### src/rtl/fir_coef_loader.sv
// Coefficient bank, serial coefficient loader and sample streamer for a transposed FIR.
// Optional: define FIR_LOADER_DRAIN_EN to flush in-flight outputs (DRAIN state) before a reload.
module fir_coef_loader #(
  parameter int W1    = 9,
  parameter int L     = 4,
  parameter int AW    = 2,
  parameter int Mpipe = 3
) (
  input  logic          clk,
  input  logic          reset,
  input  logic          wr_en,
  input  logic [AW-1:0] wr_addr,
  input  logic [W1-1:0] wr_data,
  input  logic          start,
  output logic          busy,
  output logic          coef_ok,
  input  logic          s_valid,
  input  logic [W1-1:0] s_data,
  output logic          s_ready,
  output logic          Load_x,
  output logic [W1-1:0] x_out,
  output logic [W1-1:0] c_out,
  output logic          y_valid
);
  localparam int STAGES  = Mpipe + 2;
  localparam int CNT_MAX = (L > STAGES) ? L : STAGES;
  localparam int CW      = $clog2(CNT_MAX + 1);

  typedef enum logic [1:0] {IDLE, LOAD, RUN, DRAIN} state_t;

  state_t               state;
  logic [CW-1:0]        cnt;
  logic [L-1:0][W1-1:0] bank, bank_nxt;
  logic                 bank_we;
  logic [AW-1:0]        tap_nxt;
  logic                 load_go;
  logic                 vld_in;
  logic [STAGES:1]      vld_pipe;

  assign bank_we = wr_en && (state == IDLE || state == RUN) &&
                   ({1'b0, wr_addr} < (AW+1)'(L));

  // Loads read through the write port so a write in the start cycle is the value sent.
  for (genvar k = 0; k < L; k++) begin : g_tap
    assign bank_nxt[k] = (bank_we && wr_addr == AW'(k)) ? wr_data : bank[k];
  end

  assign tap_nxt = AW'(cnt) + AW'(1);

  // x passes straight through so the filter's own x register is the first valid stage.
  assign vld_in  = (state == RUN) && s_valid;
  assign x_out   = vld_in ? s_data : '0;
  assign y_valid = vld_pipe[STAGES];

  always_comb begin
    load_go = 1'b0;
    case (state)
      IDLE:  load_go = start;
`ifdef FIR_LOADER_DRAIN_EN
      DRAIN: load_go = (cnt == CW'(STAGES-1));
`else
      RUN:   load_go = start;
`endif
      default: load_go = 1'b0;
    endcase
  end

  always_ff @(posedge clk) begin
    if (reset) begin
      state    <= IDLE;
      cnt      <= '0;
      bank     <= '0;
      Load_x   <= 1'b1;
      c_out    <= '0;
      busy     <= 1'b0;
      coef_ok  <= 1'b0;
      s_ready  <= 1'b0;
      vld_pipe <= '0;
    end else begin
      bank     <= bank_nxt;
      vld_pipe <= {vld_pipe[STAGES-1:1], vld_in};
      if (load_go) begin
        state    <= LOAD;
        cnt      <= '0;
        Load_x   <= 1'b0;
        c_out    <= bank_nxt[0];
        busy     <= 1'b1;
        coef_ok  <= 1'b0;
        s_ready  <= 1'b0;
        vld_pipe <= '0;
      end else begin
        case (state)
          LOAD: begin
            if (cnt == CW'(L-1)) begin
              state   <= RUN;
              Load_x  <= 1'b1;
              c_out   <= '0;
              busy    <= 1'b0;
              coef_ok <= 1'b1;
              s_ready <= 1'b1;
            end else begin
              cnt   <= cnt + 1'b1;
              c_out <= bank_nxt[tap_nxt];
            end
          end
`ifdef FIR_LOADER_DRAIN_EN
          RUN: begin
            if (start) begin
              state   <= DRAIN;
              cnt     <= '0;
              busy    <= 1'b1;
              s_ready <= 1'b0;
            end
          end
          DRAIN: cnt <= cnt + 1'b1;
`endif
          default: ;
        endcase
      end
    end
  end

endmodule

### config.mk
export PLATFORM = ihp-sg13g2
export DESIGN_NAME = fir_coef_loader
export DESIGN_NICKNAME = d
export VERILOG_FILES = /design/src/rtl/fir_coef_loader.sv
export SDC_FILE = /design/constraint.sdc
export NUM_CORES = 1
export LEC_CHECK = 0
export ABC_AREA = 1
export BUFFER_PORTS_ARGS = -buffer_cell sg13g2_buf_2
export CAP_MARGIN = 30
export CORE_MARGIN = 30
export CORE_UTILIZATION = 28
export CTS_BUF_LIST = sg13g2_buf_2 sg13g2_buf_4 sg13g2_buf_8
export CTS_CLUSTER_SIZE = 8
export DETAILED_ROUTE_END_ITERATION = 16
export HOLD_SLACK_MARGIN = 0.02
export PLACE_DENSITY = 0.49
export SYNTH_ARGS = -nofsm -noshare
export SYNTH_HDL_FRONTEND = slang
export SYNTH_SLANG_ARGS = --single-unit
### constraint.sdc
create_clock -name clk -period 1.6 [get_ports clk]
set_input_delay 0.16 -clock clk [delete_from_list [all_inputs] [get_ports clk]]
set_output_delay 0.16 -clock clk [all_outputs]
set_load 0.01 [all_outputs]
==> results of run 1 <==
==> worst min path at each step <==
stage	startpoint	to	slack, ns	cells after the start
floorplan	vld_pipe[1]	vld_pipe[2]	0.25	1
global placement	vld_pipe[2]	vld_pipe[3]	0.25	1
detailed placement	vld_pipe[2]	vld_pipe[3]	0.25	1
CTS	reset	bank[11]	0.08	2
global route	reset	bank[15]	0.08	2
finish	reset	bank[11]	0.09	2
==> metal layers <==
layer,vias to the layer above,global-route usage [%],wire (um)
Metal1,1344,-,-
Metal2,1044,9.855,6083
Metal3,6,6.148,4700
Metal4,0,0,36
Metal5,-,0,0
==> metrics by stage <==
| step | instance area (sq um) | setup WS, ns | instances | total power, mW | utilization, % |
|---|---|---|---|---|---|
| detailed placement | 6098 | 0.2896 | 461 | 2.255 | 33.93 |
| global route | 6229 | 0.1397 | 470 | 2.854 | 34.66 |
| floorplan | 5588 | 0.5769 | 399 | 2.158 | - |
| CTS | 6229 | 0.2711 | 470 | 2.777 | 34.66 |
| global placement | 6098 | 0.3120 | 461 | 2.254 | 33.93 |
| finish | 6229 | 0.3057 | 470 | 2.740 | 34.66 |
==> cells by family after synthesis <==
logic type	synth area share (%)
and+or+nand+nor	36.57
DFF	52.87
buffers and inverters	4.615
AOI/OAI and AO/OA	5.804
other	0.1399
==> power breakdown <==
group | internal [mW] | switching (mW)
clock network | 0.208 | 0.307
logic | 0.0941 | 0.157
registers | 1.96 | 0.0158
==> state kept, by name (all words and copies together) (netlist names) <==
| register | flops |
|---|---|
| Load_x | 1 |
| bank | 36 |
| c_out | 9 |
| cnt | 3 |
| state | 2 |
| vld_pipe | 5 |
==> Yosys cell counts <==
library cell and instances:
buf_8 1, nor3_1 1, inv_1 18, nor2b_2 1
nor2_2 4, and3_1 19, buf_2 1, o21ai_1 19
nand2_1 39, nand3_1 32, nor2_1 81, buf_1 6
nand2b_1 26, tiehi 1, nand2_2 4, inv_4 2
dfrbpq_1 56, a221oi_1 2, nor3_2 2, nor2b_1 13
buf_4 1, inv_2 4, a21oi_1 11
==> area by class of cell <==
| cell class | count | area share, % |
|---|---|---|
| multi-input combinational | 254 | 35.30 |
| tie | 56 | 6.525 |
| sequential | 56 | 44.04 |
| timing repair buffer | 71 | 9.642 |
| clock buffer | 9 | 2.097 |
| inverter | 24 | 2.389 |
==> flow_metrics.env, run 1 <==
export IMPL_hold_class="in2reg"
export IMPL_period_share_pct=80.90
export IMPL_nWellTaps=0
export IMPL_die_area_sq_um=38470
export IMPL_tightest_slew_ns=0.2879
export IMPL_hold_violations=0
export IMPL_fillers=1235
export IMPL_p_per_area_nw_per_um2=439.8
export IMPL_synth_area_per_cell_sq_um=15.08
export IMPL_critPathKind="reg2reg"
export IMPL_synth_seq_cells=56
export IMPL_dr_total_vias=2394
export IMPL_cp_cell_sequence="inv_4 > nand2_2 > nor2_2 > buf_1 > buf_1 > nand2_1 > nand3_1 > nand2_1 > nor2_1 > nor2_1 > nor2_1 > nor2_1"
export IMPL_grt_pass1_wl_mm=16.94
export IMPL_start_util_pct=28.87
export IMPL_startpoint="state[0]"
export IMPL_gr_total_overflow=0
export IMPL_synthesis_instances=344
export IMPL_seq_area_frac_synth_pct=52.87
export IMPL_setup_tns_ns=0
export IMPL_dr_pass1_iters=4
export IMPL_clock_latency_ns=0.24
export IMPL_grt_start_max_net_pins=9
export IMPL_slowest_delay_ns=0.26
export IMPL_vias_per_cell=5.094
export IMPL_coreArea_sq_um=17970
export IMPL_drcViolationCount=0
export IMPL_die_w_um=196.1
export IMPL_critical_path_max_fanout=8
export IMPL_die_h_um=196.1
export IMPL_cts_setup_buffers=0
export IMPL_critPathBufInv=3
export IMPL_hold_ws_ns=0.09260
export IMPL_wl_per_cell_um=23.02
export IMPL_cap_violations=0
export IMPL_synthesis_area_sq_um=5189
export IMPL_seq_area_sq_um=2743
export IMPL_io_pins=48
export IMPL_path_depth=12
export IMPL_r2r_end="c_out[8]"
export IMPL_fin_skew_ns=0.005582
export IMPL_io_buffers=47
export IMPL_rsz0062_at_grt="no"
export IMPL_antenna_found_initial=0
export IMPL_final_common_cell="nor2_1"
export IMPL_htree_levels=3
export IMPL_leakagePower_nw=742.7
export IMPL_clockBufferDepth=2
export IMPL_drt_iter0_drc=101
export IMPL_crit_slowest_cell="dfrbpq_1"
export IMPL_relSlewSlack_pct=88.52
export IMPL_place_detailed_hpwl_mm=8.738
export IMPL_path_clk_slew_ns=0.05
export IMPL_area_delta_synth_final_pct=20.04
export IMPL_status="completed"
export IMPL_crit_end="c_out[8]"
export IMPL_cts_tree="done"
export IMPL_synth_area_top_cells="dfrbpq_1 53%, nor2_1 11%, nand3_1 5.6%"
export IMPL_cts_buffers=9
export IMPL_ys_warn_count=1
export IMPL_cp_start_kind="flip-flop"
export IMPL_layout_drive_gt1_share_pct=15.53
export IMPL_end_kind="flip-flop"
export IMPL_reg2reg_slack_ns=0.31
export IMPL_ant_nets=0
export IMPL_synth_top_cell_area_share_pct=52.87
export IMPL_period_needed_ns=1.294
export IMPL_cts_root_buf="buf_4"
export IMPL_ys_types=23
export IMPL_cp_required_ns=1.73
export IMPL_holdBufCountCts=0
export IMPL_rows=35
export IMPL_drv_slew=0
export IMPL_grt_use_total_pct=3.902
export IMPL_timing_rr_start="state[0]"
export IMPL_final_cell_mix="81 x nor2_1, 56 x dfrbpq_1, 56 x tiehi"
export IMPL_irDropWorstVdd_v=0.004444
export IMPL_fmax_mhz=772.6
export IMPL_multi_input_area_sq_um=2199
export IMPL_finalSetupViolCount=0
export IMPL_crit_top_cell="nor2_1"
export IMPL_finalWirelength_mm=10.82
export IMPL_fin_nets=497
export IMPL_diodes=0
export IMPL_grt_pass1_vias=2616
export IMPL_cp_data_arrival_time_ns=1.42
export IMPL_fanout_violations=0
export IMPL_cts_sinks=56
export IMPL_ff2ff_path_depth=12
export IMPL_gp_congestion=0.4740
export IMPL_cpLargestDelayFamily="simple AND/OR/NAND/NOR gates"
export IMPL_synth_area_leader_cell="dfrbpq_1"
export IMPL_ctsResizeCount=0
Note: power is estimated with default switching activity, not from simulation.
==> inputs of run 2 (changes only) <==
--- a/config.mk
+++ b/config.mk
@@ -5,7 +5,7 @@
 export SDC_FILE = /design/constraint.sdc
 export NUM_CORES = 1
 export LEC_CHECK = 0
-export ABC_AREA = 1
+export ABC_AREA = 0
 export BUFFER_PORTS_ARGS = -buffer_cell sg13g2_buf_2
 export CAP_MARGIN = 30
 export CORE_MARGIN = 30
@@ -14,7 +14,7 @@
 export CTS_CLUSTER_SIZE = 8
 export DETAILED_ROUTE_END_ITERATION = 16
 export HOLD_SLACK_MARGIN = 0.02
-export PLACE_DENSITY = 0.49
+export PLACE_DENSITY = 0.51
 export SYNTH_ARGS = -nofsm -noshare
 export SYNTH_HDL_FRONTEND = slang
 export SYNTH_SLANG_ARGS = --single-unit
==> constraint.sdc (replaced) <==
create_clock -name clk -period 1.1 [get_ports clk]
set_input_delay 0.11 -clock clk [delete_from_list [all_inputs] [get_ports clk]]
set_output_delay 0.11 -clock clk [all_outputs]
set_load 0.01 [all_outputs]
==> run 2 against run 1 <==
Compared with the run above: the flow now finishes with violations (setup timing); routed wire length rose by 3.0%; global-route usage about the same; final cell count rose by 0.64%; via count increased by 4.3%; first-iteration DRC count decreased by 0.99%; combinational power grew 75%; synthesized cell count shrank 13%; sequential share of layout area down 3.7 points; total power increased by 53%; largest power group unchanged; highest routed layer unchanged.
==> flow_metrics.env, run 2 <==
export IMPL_synth_top_cell_area_share_pct=51.17
export IMPL_hold_path_depth=3
export IMPL_cp_cell_sequence="nand2b_1 > nor3_2 > buf_8 > buf_2 > mux2_1 > a221oi_1 > o21ai_1"
export IMPL_fin_nets=493
export IMPL_period_share_pct=107.2
export IMPL_rsz0062_at_grt="yes"
export IMPL_synthesis_instances=300
export IMPL_critPathKind="reg2reg"
export IMPL_largest_reg_flops=36
export IMPL_regMostFlops="bank"
export IMPL_drt_iter0_drc=100
export IMPL_reg_largest_list="bank x36, c_out x9, vld_pipe x5"
export IMPL_grt_use_total_pct=3.885
export IMPL_relSlewSlack_pct=88.25
export IMPL_rows=36
export IMPL_seq_area_frac_synth_pct=51.17
export IMPL_hold_ws_ns=0.07872
export IMPL_hold_class="in2reg"
export IMPL_htree_levels=3
export IMPL_final_common_cell="buf_2"
export IMPL_grt_start_max_net_pins=9
export IMPL_cts_root_buf="buf_4"
export IMPL_finalWirelength_mm=11.15
export IMPL_vias_per_cell=5.277
export IMPL_dr_pass1_iters=4
export IMPL_start_util_pct=28.60
export IMPL_clock_latency_ns=0.24
export IMPL_fillers=1226
export IMPL_holdBufCountCts=0
export IMPL_layout_drive_gt1_share_pct=19.03
export IMPL_cts_sinks=56
export IMPL_synth_ff_type="dfrbpq_1"
export IMPL_period_needed_ns=1.180
export IMPL_dp_cells=450
export IMPL_crit_slowest_cell="dfrbpq_2"
export IMPL_grt_pass1_vias=2672
export IMPL_io_pins=48
export IMPL_p_per_area_nw_per_um2=616.0
export IMPL_synth_area_top_cells="dfrbpq_1 51%, mux2_1 12%, and2_1 10%"
export IMPL_path_clk_slew_ns=0.05
export IMPL_coreArea_sq_um=18750
export IMPL_cap_violations=0
export IMPL_synth_area_leader_cell="dfrbpq_1"
export IMPL_end_kind="flip-flop"
export IMPL_synth_commonest_cells="59 x and2_1, 56 x dfrbpq_1, 35 x mux2_1"
export IMPL_nWellTaps=0
export IMPL_setup_slack_ns=-0.07958
export IMPL_leakagePower_nw=772.6
export IMPL_die_w_um=198.4
export IMPL_gp_congestion=0.4956
export IMPL_hold_violations=0
export IMPL_cp_data_arrival_time_ns=1.30
export IMPL_irDropWorstVdd_v=0.01430
export IMPL_ff2ff_path_depth=7
export IMPL_final_cell_mix="61 x buf_2, 59 x and2_1, 56 x tiehi"
export IMPL_clockBufferDepth=2
export IMPL_dr_total_vias=2496
export IMPL_antenna_found_initial=0
export IMPL_fin_skew_ns=0.003749
export IMPL_stdcell_count=473
export IMPL_status="finished with violations"
export IMPL_seq_area_sq_um=2747
export IMPL_critical_path_max_fanout=7
export IMPL_fmax_mhz=847.8
export IMPL_cts_buffers=9
export IMPL_ant_nets=0
export IMPL_place_detailed_hpwl_mm=9.059
export IMPL_wl_per_cell_um=23.57
export IMPL_diodes=0
export IMPL_die_area_sq_um=39350
export IMPL_ys_warn_count=1
export IMPL_final_area_sq_um=6813
export IMPL_synthesis_area_sq_um=5362
export IMPL_area_delta_synth_final_pct=27.07
export IMPL_gr_total_overflow=0
export IMPL_multi_input_area_sq_um=2313
export IMPL_cp_start_kind="flip-flop"
export IMPL_fanout_violations=0
export IMPL_finalSetupViolCount=16
export IMPL_ys_types=25
export IMPL_synth_seq_cells=56
export IMPL_setup_tns_ns=-0.4535
export IMPL_post_synth_top_count_cell="and2_1"
export IMPL_cp_required_ns=1.22
export IMPL_cts_tree="done"
export IMPL_synth_area_per_cell_sq_um=17.87
export IMPL_place_area_sq_um=6552
export IMPL_grt_pass1_wl_mm=17.09
export IMPL_slowest_delay_ns=0.20
export IMPL_io_buffers=47
export IMPL_drcViolationCount=0
export IMPL_die_h_um=198.4
export IMPL_tightest_slew_ns=0.2946
export IMPL_drv_slew=0
export IMPL_violations="setup timing"
-- run 2: through the flow --
| stage | util (%) | setup slack [ns] | power (mW) |
|---|---|---|---|
| after floorplan | - | -0.04192 | 3.153 |
| after global placement | 34.95 | -0.05493 | 3.340 |
| after detailed placement | 34.95 | -0.1011 | 3.342 |
| after CTS | 36.20 | -0.07951 | 4.233 |
| after global routing | 36.34 | -0.1459 | 4.353 |
| final | 36.34 | -0.07958 | 4.197 |
-- run 2: final cells by class --
class	instances	area share (%)
Tie cell	56	5.965
Sequential cell	56	40.32
Timing Repair Buffer	119	15.95
Multi-Input combinational cell	214	33.95
Clock buffer	16	2.850
Inverter	12	0.9587
-- run 2: cells by family after synthesis --
logic type             after synthesis  synth area share (%)
muxes                               35                 11.84
DFF                                 56                 51.17
other                                1                0.1354
buffers and inverters               29                 5.618
and+or+nand+nor                    108                 18.31
AOI/OAI and AO/OA                   71                 12.93
-- run 2: path summary, 6_finish.rpt --
| check | startpoint | to | slack (ns) |
|---|---|---|---|
| worst max-delay path | state[0] | c_out[3] | -0.08 |
| worst min-delay path | wr_data[7] | bank[34] | 0.08 |
| worst max register to register | state[0] | c_out[3] | -0.08 |
| worst min register to register | vld_pipe[1] | vld_pipe[2] | 0.27 |
-- run 2: worst max-delay path, delay by kind of cell (launching register included) --
family | cells | cell delay (ns)
multiplexers | 1 | 0.17
AO/OA/AOI/OAI | 2 | 0.28
AND/OR/NAND/NOR | 2 | 0.22
flip-flops | 1 | 0.20
buffers and inverters | 2 | 0.21
-- run 2: metal layers --
| layer | up-vias | track usage (%) | wire, um |
|---|---|---|---|
| Metal1 | 1362 | - | - |
| Metal2 | 1107 | 9.774 | 6321 |
| Metal3 | 27 | 6.136 | 4728 |
| Metal4 | 0 | 0 | 100 |
| Metal5 | - | 0 | 0 |
-- run 2: where the power goes --
part | internal [mW] | total [mW] | switching (mW)
sequential | 2.84 | 2.86 | 0.0232
combinational | 0.202 | 0.440 | 0.238
clock | 0.424 | 0.896 | 0.472
-- run 2: repair_timing --
item,CTS,global route
pin swaps,4,4
endpoints found under the hold margin,0,0
gates resized for setup,4,2
setup endpoints to repair,16,18
setup buffers,4,3
